--- src/rtl/section_sequencer.sv ---
// Section sequencer for a 4-way interleaved ADC stream.
// Labels samples by sub-ADC section and gates coefficient swaps to frame edges.
module section_sequencer #(
   parameter int NUM_SECTIONS = 4,
   parameter int FRAME_W      = 16
) (
   input  logic               clk,
   input  logic               rst,
   input  logic               en_i,
   input  logic               sync_i,
   input  logic               sample_valid_i,
   input  logic               upd_req_i,
   output logic [1:0]         adc_section,
   output logic               section_valid_o,
   output logic               coeff_swap_o,
   output logic               upd_ack_o,
   output logic [FRAME_W-1:0] frame_cnt_o,
   output logic               misalign_o,
   output logic [1:0]         state_o
);

   localparam logic [1:0] S_IDLE  = 2'd0;
   localparam logic [1:0] S_ALIGN = 2'd1;
   localparam logic [1:0] S_RUN   = 2'd2;
   localparam logic [1:0] LAST    = 2'(NUM_SECTIONS - 1);

   logic [1:0] state;
   logic [1:0] cnt;
   logic       accept;
   logic [1:0] sec;
   logic       boundary;
   logic       realign;

   // Decide whether this cycle's sample is labelled, and with which section
   always_comb begin
      accept   = 1'b0;
      sec      = cnt;
      realign  = 1'b0;
      if (en_i && sample_valid_i) begin
         if (state == S_ALIGN) accept = sync_i;
         if (state == S_RUN)   accept = 1'b1;
      end
      if (sync_i) sec = 2'd0;
      if (state == S_RUN && accept && sync_i && cnt != 2'd0) realign = 1'b1;
      boundary = accept && (sec == LAST);
   end

   assign state_o = state;

   // Registered labelling, frame counting, swap grant and FSM
   always_ff @(posedge clk) begin
      if (rst) begin
         state           <= S_IDLE;
         cnt             <= 2'd0;
         adc_section     <= 2'd0;
         section_valid_o <= 1'b0;
         coeff_swap_o    <= 1'b0;
         upd_ack_o       <= 1'b0;
         frame_cnt_o     <= '0;
         misalign_o      <= 1'b0;
      end else begin
         section_valid_o <= accept;
         coeff_swap_o    <= boundary && upd_req_i;
         upd_ack_o       <= boundary && upd_req_i;
         if (accept) begin
            adc_section <= sec;
            cnt         <= (sec == LAST) ? 2'd0 : sec + 2'd1;
         end
         if (boundary) frame_cnt_o <= frame_cnt_o + 1'b1;
         if (realign) misalign_o <= 1'b1;
         case (state)
            S_IDLE: begin
               if (en_i) begin
                  state      <= S_ALIGN;
                  misalign_o <= 1'b0;
               end
            end
            S_ALIGN: begin
               if (!en_i) begin
                  state <= S_IDLE;
                  cnt   <= 2'd0;
               end else if (accept) begin
                  state <= S_RUN;
               end
            end
            S_RUN: begin
               if (!en_i) begin
                  state <= S_IDLE;
                  cnt   <= 2'd0;
               end
            end
            default: begin
               state <= S_IDLE;
               cnt   <= 2'd0;
            end
         endcase
      end
   end

endmodule
--- config.mk ---
export PLATFORM = asap7
export DESIGN_NAME = section_sequencer
export DESIGN_NICKNAME = d
export VERILOG_FILES = /design/src/rtl/section_sequencer.sv
export SDC_FILE = /design/constraint.sdc
export NUM_CORES = 1
export LEC_CHECK = 0
export BUFFER_PORTS_ARGS = -buffer_cell BUFx3_ASAP7_75t_R
export CORE_MARGIN = 3
export CORE_UTILIZATION = 54
export CORNER = TC
export DETAILED_ROUTE_END_ITERATION = 8
export PLACE_DENSITY = 0.8
export SYNTH_ARGS = -nofsm -noshare
export SYNTH_HDL_FRONTEND = slang
export SYNTH_SLANG_ARGS = --single-unit
--- constraint.sdc ---
# times in ps, capacitances in fF
create_clock -name clk -period 287 [get_ports clk]
set_input_delay 57.4 -clock clk [delete_from_list [all_inputs] [get_ports clk]]
set_output_delay 57.4 -clock clk [all_outputs]
set_load 1 [all_outputs]
* Word level (Yosys, flattened, before mapping)
Index checks and enable logic that the tools add are counted.
** Cells by class
- Add/subtract/negate cells :: 2
- Equality and inequality tests :: 6
- Multiplexer cells :: 17
- Reduce and logical (&&, ||, !) cells :: 10
** Operator list (number)
- 16-bit by 1-bit adder with 16-bit output (second input constant) :: 1
- 2-bit 2-to-1 mux :: 8
- 1-bit 2-to-1 mux :: 7
- 1-bit logical AND :: 6
- 2-bit case mux with 3 select lines :: 1
- 2-bit == test (second input constant) :: 2
- 2-bit != test (second input constant) :: 2
- 2-bit case mux with 2 select lines :: 1
- 3-bit != test (second input constant) :: 1
- 3-bit AND reduction :: 1
- 2-bit by 1-bit adder with 2-bit output (second input constant) :: 1
- 2-bit by 1-bit == test with 1-bit output (second input constant) :: 1
- 2-bit zero test :: 1
- 2-bit nonzero test :: 1
- 2-bit OR reduction :: 1
** Storage, ports and cells
- Register bits after elaboration :: 25
- Output and inout bits :: 24
- Logic and storage cells :: 42

* Logic depth before layout (Yosys ltp)
Gate-level depths: netlist (run 1).
- Depth in word-level cells :: 11
- Depth in mapped cells :: 6
- Gate-level depth less buffers :: 5

* Worst setup path after synthesis (run 1)
No wires, ideal clock.
- Path type :: register -> register
- Start :: register frame_cnt_o[5]
- End :: register frame_cnt_o[11]
- Setup time :: 14.9 ps
- Arrival time :: 259.2 ps
- Data required time :: 272.1 ps
- Setup slack :: 12.9 ps
- Cell stages (with the launch flop) :: 6
- Path buffers :: 0
- Cell sequence :: DFFHQNx1 OR4x1 OR5x1 OR5x1 XNOR2x1 AND2x4
** On the way
- Longest elaborated chain between the ends :: 1
** RTL lines
- from (decl) :: RTL line 17 : output logic [FRAME_W-1:0] frame_cnt_o,
- from (signal assigned) :: RTL line 69 : if (boundary) frame_cnt_o <= frame_cnt_o + 1'b1;
- 16-bit by 1-bit adder with 16-bit output :: RTL line 69
Every way passes these cells.
A chain may end at the register's enable or synchronous reset.

* Worst setup path in the final report (run 1)
- Start :: register frame_cnt_o[6]
- End :: register frame_cnt_o[11]
The elaborated chain is that of the path after synthesis.

==> results.yml, run 1 <==
status:
  status: "finished, final reports clean"
timing:
  min_period_over_period: 0.962
  drv_slew: 0
  rsz0062_at_grt: "false"
  fin_crit_ps: 276
  hold_violations: 0
  setup_viol: 0
  max_slew_margin: 0.557
  clock.fmax_mhz: 3620
  worst_pin_slew_ps: 142
  fin_worst_skew_ps: 4.15
die:
  die_y_um: 11.7
  io_pins: 30
  initial_utilization: 0.581
  rows: 20
  die_width_um: 11.7
  dieArea_um2: 138
  fp.coreArea_um2: 30.6
synthesis:
  ys.flop_type: "DFFHQNx1"
  ys_warn_count: 1
  synth_nets: 148
  yosysTopAreaCell: "DFFHQNx1"
  synth.area.top_cells: "DFFHQNx1 (41%), INVx1 (7.1%), AND3x1 (5.9%)"
  synth-async-reset-ratio: 0
  synth.distinct_cells: 26
  yosysSeqAreaShare: 0.410
  synth.most_common_cell: "INVx1"
  syn_inst: 142
  syn_area_per_cell_um2: 0.125
  synthesis.area_um2: 17.8
  synth_commonest_cells: "INVx1 (29), DFFHQNx1 (25), AND3x1 (12), NAND2x1 (9), OR3x1 (9)"
  yosys_register_bits: 25
  netlist.area_leader.share: 0.410
power:
  pwr-share-seq: 0.653
  p_switching_uw: 36.0
  pwr-share-clk: 0.283
  combPwrFrac: 0.064
  irDropWorstVdd_mv: 4.89
  powerDensity_nw_per_um2: 6900
  intPower_uw: 121
  switching_share: 0.228
  total_power_uw: 157
  leakagePower_nw: 24.4
setup_path:
  path_cells: "OR4x1 -> OR5x1 -> OR5x1 -> XNOR2x1 -> AND2x4"
  cpMostUsedCell: "OR5x1"
  crit_buf_inv: 0
  cp_top_family: "simple AND/OR/NAND/NOR gates"
  start_kind: "register"
  endpoint_kind: "register"
  worstPathArrival_ps: 316
  slowest_delay_ps: 64
  critPathSlowestCell: "OR5x1"
  worstPathRequired_ps: 327
  critical_path_class: "register to register"
  cp_max_fo: 5
grt:
  track_usage: 0.0337
  grt_pass1_vias: 1310
  grt_pass1_wl_um: 602
  overflow: 0
  grt_max_degree: 22
route:
  wire_per_inst_um: 1.67
  vias: 1358
  via_per_inst: 6.01
  drt_iter0_drc: 25
  ant_nets: 0
  firstDrtPassIters: 2
  routed_wl_um: 377
  drc: 0
layout:
  drive_above_1_share: 0.398
  antenna_cells: 0
  fillers: 172
  areaGrowthSynthToFinish_pct: 28.2
  final_cells: 226
  nets: 193
placement:
  hpwlAfterDp_um: 322
  placed_cells: 222
  portBuffers: 29
  place.gp.congestion: 0.496
cts:
  clock_path_buffers: 2
  cts_root_buf: "BUFx2"
  cts_buffers: 3
  htreeDepth: 1
  clock_latency_ps: 50
  postCtsSetupRepairBufs: 0
  cts_tree: "done"
  cts.sinks: 25
  clk_pin_slew_ps: 41
min_path:
  min_path_type: "input port to register"
run:
  drv_cap: 0
[registers in the layout (all words and copies together) (netlist names)]
name             cells
frame_cnt_o         16
cnt                  2
state_o              2
adc_section          2
section_valid_o      1
misalign_o           1
upd_ack_o            1
[per-layer routing]
layer,up-vias,wire length (um),track usage
M5,0,24,0.0149
M1,558,-,-
M3,73,193,0.0718
M4,23,43,0.0211
M7,-,0,0
M2,704,116,0.0564
M6,0,0,0
[logic make-up after synthesis]
logic type,share of synthesized area
flip-flops,0.410
adder cells (fa/ha/maj),0.00737
XOR/XNOR,0.0287
AND/OR/NAND/NOR,0.316
buffers and inverters,0.0958
AO/OA/AOI/OAI,0.143
[power by group through the flow]
stage	Clock (mW)	Combinational (mW)	Sequential, mW
2_1_floorplan	0	0.00524	0.108
3_3_place_gp	0	0.0101	0.108
3_5_place_dp	0	0.0101	0.108
4_1_cts	0.0446	0.0101	0.103
5_1_grt	0.0480	0.0106	0.103
6_report	0.0445	0.0101	0.103
[what timing repair did]
item,4_1_cts,5_1_grt
gates resized for setup,0,0
setup endpoints to repair,0,1
hold buffers,0,0
[stage by stage]
| stage | hold WS (ps) | utilization | cell area [um2] | TNS (ps) | worst slack (ps) |
|---|---|---|---|---|---|
| 6_report | 12.5 | 0.745 | 22.8 | 0 | 11.0 |
| 5_1_grt | 11.4 | 0.745 | 22.8 | 0 | 4.73 |
| 4_1_cts | 12.6 | 0.745 | 22.8 | 0 | 5.52 |
| 3_5_place_dp | 67.6 | 0.736 | 22.5 | -10.2 | -10.2 |
| 3_3_place_gp | 66.7 | 0.736 | 22.5 | -7.31 | -7.31 |
| 2_1_floorplan | 53.1 | - | 17.8 | 0 | 12.9 |
[worst paths after layout]
kind         depth (start not counted)  slack, ps               to             from
max                                  5         11  frame_cnt_o[11]   frame_cnt_o[6]
min                                  2         13   frame_cnt_o[7]              rst
max reg2reg                          5         11  frame_cnt_o[11]   frame_cnt_o[6]
min reg2reg                          1         66  frame_cnt_o[13]  frame_cnt_o[13]
[final cells by class]
type / instances / area, um2 / area share
clock buffers: 4 / 0.292 / 0.0128
inverters: 29 / 1.27 / 0.0556
multi-input cells: 83 / 8.81 / 0.386
flip-flops and latches: 25 / 7.29 / 0.319
well taps: 40 / 1.17 / 0.0511
repair buffers: 45 / 3.99 / 0.175
[layout by cell type (no fill, tap or decap), types with 2 or more instances in the layout]
cell,n
AND2x2,8
OA21x2,4
NAND2x1,9
OR4x1,6
BUFx2,4
NOR2x1,2
NOR3x1,2
DFFHQNx1,25
OR2x2,3
OAI21x1,4
AND3x1,12
AO31x2,2
INVx1,29
OA211x2,3
XNOR2x1,2
AND3x2,2
BUFx3,44
OR3x1,9
OR5x1,5
AO21x1,4
(Power assumes the default switching activity.)
==> run 2: changes to the inputs <==
==> config.mk (replaced) <==
export PLATFORM = asap7
export DESIGN_NAME = section_sequencer
export DESIGN_NICKNAME = d
export VERILOG_FILES = /design/src/rtl/section_sequencer.sv
export SDC_FILE = /design/constraint.sdc
export NUM_CORES = 1
export LEC_CHECK = 0
export CORE_MARGIN = 3
export CORE_UTILIZATION = 55
export CORNER = TC
export DETAILED_ROUTE_END_ITERATION = 8
export DONT_BUFFER_PORTS = 1
export PLACE_DENSITY = 0.73
export SLEW_MARGIN = 15
export SYNTH_ARGS = -nofsm -noshare
export SYNTH_HDL_FRONTEND = slang
export SYNTH_SLANG_ARGS = --single-unit
==> results.yml, run 2 (synthesized netlist as in run 1, its figures left out) <==
placement:
  portBuffers: 0
  hpwlAfterDp_um: 302
  place.gp.congestion: 0.474
layout:
  fillers: 183
  antenna_cells: 0
  top_register: "frame_cnt_o"
  final_common_cell: "INVx1"
  largest_reg_flops: 16
  nets: 164
  areaGrowthSynthToFinish_pct: 13.4
  drive_above_1_share: 0.287
  mostFrequentLayoutCells: "INVx1 (29), DFFHQNx1 (25), BUFx3 (14), AND3x1 (12)"
cts:
  clock_path_buffers: 2
  postCtsSetupRepairBufs: 0
  htreeDepth: 1
  clock_latency_ps: 50
  clk_pin_slew_ps: 42
  cts_tree: "done"
  cts_root_buf: "BUFx2"
  cts_buffers: 3
  cts.sinks: 25
route:
  drc: 0
  firstDrtPassIters: 2
  routed_wl_um: 368
  wire_per_inst_um: 1.87
  drt_iter0_drc: 20
  via_per_inst: 6.31
  ant_nets: 0
  vias: 1244
timing:
  worst_pin_slew_ps: 142
  rsz0062_at_grt: "false"
  min_period_over_period: 0.968
  max_slew_margin: 0.557
  drv_slew: 0
  setup_viol: 0
  worst_hold_slack_ps: 13.9
  hold_violations: 0
  fin_worst_skew_ps: 4.43
  clock.fmax_mhz: 3600
  setup_tns_ps: 0
  fin_crit_ps: 278
setup_path:
  worstPathRequired_ps: 326
  endpoint_kind: "register"
  worstPathArrival_ps: 317
  start_kind: "register"
  r2r-start: "cnt[1]"
  cp_max_fo: 11
  crit_start: "cnt[1]"
  critical_path_class: "register to register"
power:
  irDropWorstVdd_mv: 3.93
  intPower_uw: 120
  switching_share: 0.228
  pwr-share-seq: 0.662
  leakagePower_nw: 18.8
  p_switching_uw: 35.4
  pwr-share-clk: 0.289
  combPwrFrac: 0.049
  total_power_uw: 155
  powerDensity_nw_per_um2: 7690
die:
  io_pins: 30
  dieArea_um2: 137
  fp.coreArea_um2: 30.3
  rows: 20
  die_width_um: 11.7
  initial_utilization: 0.587
  die_y_um: 11.7
grt:
  overflow: 0
  grt_max_degree: 22
  grt_pass1_wl_um: 583
  track_usage: 0.0330
  grt_pass1_vias: 1209
min_path:
  worstHoldStart: "en_i"
  min_path_type: "input port to register"
run:
  drv_cap: 0
status:
  status: "finished, final reports clean"
-- run 2: changes by cell type in the layout (fill, tap and decap cells not counted), sizes merged --
cell	before	now
BUF	49	20
-- run 2: worst max-delay path, stage by stage, from the launching register on --
cell and delay [ps]:
DFFHQNx1 60, OR2x2 27, OR5x1 78, OR5x1 64, XNOR2x1 17, AND2x4 21
-- run 2: worst paths after layout --
path	end	slack, ps	cells after the start
min reg2reg	frame_cnt_o[7]	64	1
max reg2reg	frame_cnt_o[11]	9	5
max	frame_cnt_o[11]	9	5
min	state_o[0]	14	2
-- run 2: cell type report --
class                           count  area, um2  area share
Clock buffer                        4      0.292      0.0144
Inverter                           29       1.27      0.0628
Multi-Input combinational cell     83       8.81       0.436
Sequential cell                    25       7.29       0.361
Tap cell                           40       1.17      0.0578
Timing Repair Buffer               16       1.37      0.0679
-- run 2: timing repair --
item	4_1_cts	5_1_grt
setup endpoints to repair	0	0
resized for setup	0	0
endpoints found under the hold margin	4	0
hold buffers	2	0
-- run 2: metrics by stage --
step,setup WS (ps),utilization,cells,instance area (um2)
after CTS,9.20,0.666,197,20.2
after global routing,1.75,0.666,197,20.2
after global placement,8.98,0.651,191,19.8
after floorplan,12.9,-,142,17.8
after detailed placement,7.08,0.651,191,19.8
final,9.32,0.666,197,20.2
-- run 2: metal layers --
layer	GRT usage	part of all wire	wire length, um	vias up
M2	0.0642	0.35	130	647
M6	0	0	0	0
M3	0.0632	0.45	167	74
M1	-	-	-	502
M7	0	0	0	-
M4	0.0175	0.11	40	21
M5	0.0167	0.079	29	0
-- run 2: power by group through the flow --
| stage | Combinational (mW) | Sequential, mW | Clock (mW) |
|---|---|---|---|
| after floorplan | 0.00524 | 0.108 | 0 |
| after global placement | 0.00674 | 0.108 | 0 |
| after detailed placement | 0.00682 | 0.108 | 0 |
| after CTS | 0.00759 | 0.103 | 0.0453 |
| after global routing | 0.00796 | 0.103 | 0.0482 |
| final | 0.00760 | 0.103 | 0.0450 |
==> run 3: changes to the inputs <==
--- a/config.mk
+++ b/config.mk
@@ -5,12 +5,14 @@
 export SDC_FILE = /design/constraint.sdc
 export NUM_CORES = 1
 export LEC_CHECK = 0
+export CELL_PAD_IN_SITES_DETAIL_PLACEMENT = 1
+export CELL_PAD_IN_SITES_GLOBAL_PLACEMENT = 2
 export CORE_MARGIN = 3
-export CORE_UTILIZATION = 55
+export CORE_UTILIZATION = 38
 export CORNER = TC
 export DETAILED_ROUTE_END_ITERATION = 8
 export DONT_BUFFER_PORTS = 1
-export PLACE_DENSITY = 0.73
+export PLACE_DENSITY_LB_ADDON = 0.1
 export SLEW_MARGIN = 15
 export SYNTH_ARGS = -nofsm -noshare
 export SYNTH_HDL_FRONTEND = slang
==> results.yml, run 3 (synthesized netlist as in run 1, its figures left out) <==
setup_path:
  start_kind: "register"
  worstPathArrival_ps: 319
  endpoint_kind: "register"
  cp_max_fo: 6
  critical_path_class: "register to register"
  worstPathRequired_ps: 330
route:
  drt_iter0_drc: 32
  via_per_inst: 6.18
  wl_m4_um: 45
  vias: 1261
  routed_wl_um: 406
  drc: 0
  firstDrtPassIters: 2
  ant_nets: 0
  wl_m2_um: 172
  wire_per_inst_um: 1.99
  dr_wl_m3_um: 170
layout:
  final_common_cell: "INVx1"
  multiInputGateArea_um2: 8.81
  largest_reg_flops: 16
  regArea_um2: 7.29
  post-route-util: 0.461
  mostFrequentLayoutCells: "INVx1 (29), DFFHQNx1 (25), BUFx3 (13), AND3x1 (12)"
  antenna_cells: 0
  design_area_um2: 20.3
  nets: 163
  top_register: "frame_cnt_o"
  drive_above_1_share: 0.282
  areaGrowthSynthToFinish_pct: 14.3
  final_cells: 204
  fillers: 297
cts:
  htreeDepth: 1
  clock_latency_ps: 51
  cts.sinks: 25
  cts_root_buf: "BUFx2"
  cts_tree: "done"
  clock_path_buffers: 2
  postCtsSetupRepairBufs: 0
  cts_resized: 0
  cts_buffers: 3
  clk_pin_slew_ps: 43
timing:
  min_period_over_period: 0.964
  rsz0062_at_grt: "false"
  final.setup.worst_slack_ps: 10.3
  max_slew_margin: 0.536
  setup_tns_ps: 0
  setup_viol: 0
  fin_crit_ps: 277
  clock.fmax_mhz: 3610
  fin_worst_skew_ps: 5.03
  hold_violations: 0
  drv_slew: 0
  worst_hold_slack_ps: 13.5
  worst_pin_slew_ps: 148
die:
  io_pins: 30
  dieArea_um2: 165
  die_width_um: 12.8
  initial_utilization: 0.404
  rows: 24
  die_y_um: 12.8
  fp.coreArea_um2: 44.1
placement:
  place.gp.congestion: 0.490
  place_area_um2: 19.9
  pre_cts_slack_ps: 3.63
  portBuffers: 0
  hpwlAfterDp_um: 331
  placed_cells: 198
grt:
  grt_pass1_vias: 1213
  grt_pass1_wl_um: 616
  grt_max_degree: 22
  track_usage: 0.0295
  overflow: 0
power:
  powerDensity_nw_per_um2: 7630
  leakagePower_nw: 18.6
  irDropWorstVdd_mv: 1.57
  total_power_uw: 155
status:
  status: "finished, final reports clean"
run:
  drv_cap: 0
min_path:
  min_path_type: "input port to register"
run 3: cell count changes in the layout (fill, tap and decap cells not counted), sizes merged:
cell | before | now
BUF | 20 | 19
run 3: worst paths after layout:
kind	end	cells after the start	slack, ps	startpoint
min	state_o[0]	2	13	en_i
max reg2reg	frame_cnt_o[11]	5	10	frame_cnt_o[6]
max	frame_cnt_o[11]	5	10	frame_cnt_o[6]
min reg2reg	adc_section[0]	2	69	adc_section[0]
run 3: power by group:
part / leakage [nW] / internal [mW] / switching (mW)
combinational: 12.8 / 0.00302 / 0.00460
sequential: 5.47 / 0.103 / 0.000236
clock: 0.273 / 0.0143 / 0.0304
total: 18.6 / 0.120 / 0.0353
run 3: layout make-up:
| type | instances | share of cell area |
|---|---|---|
| Multi-Input combinational cell | 83 | 0.433 |
| Tap cell | 48 | 0.0688 |
| Sequential cell | 25 | 0.358 |
| Clock buffer | 4 | 0.0143 |
| Inverter | 29 | 0.0624 |
| Timing Repair Buffer | 15 | 0.0631 |
run 3: critical path, stage by stage, from the launching register on:
cell	delay, ps
DFFHQNx1	61
OR4x1	41
OR5x1	67
OR5x1	61
XNOR2x1	17
AND2x4	21
run 3: repair_timing:
action	4_1_cts	5_1_grt
hold endpoints to repair	4	0
hold buffers	2	0
endpoints found under the setup margin	0	1
run 3: per-layer routing:
layer	part of all wire	up-vias	track usage
M7	0	-	0
M6	0	0	0
M5	0.044	0	0.00953
M4	0.11	22	0.0185
M3	0.42	55	0.0521
M2	0.42	686	0.0644
M1	-	498	-
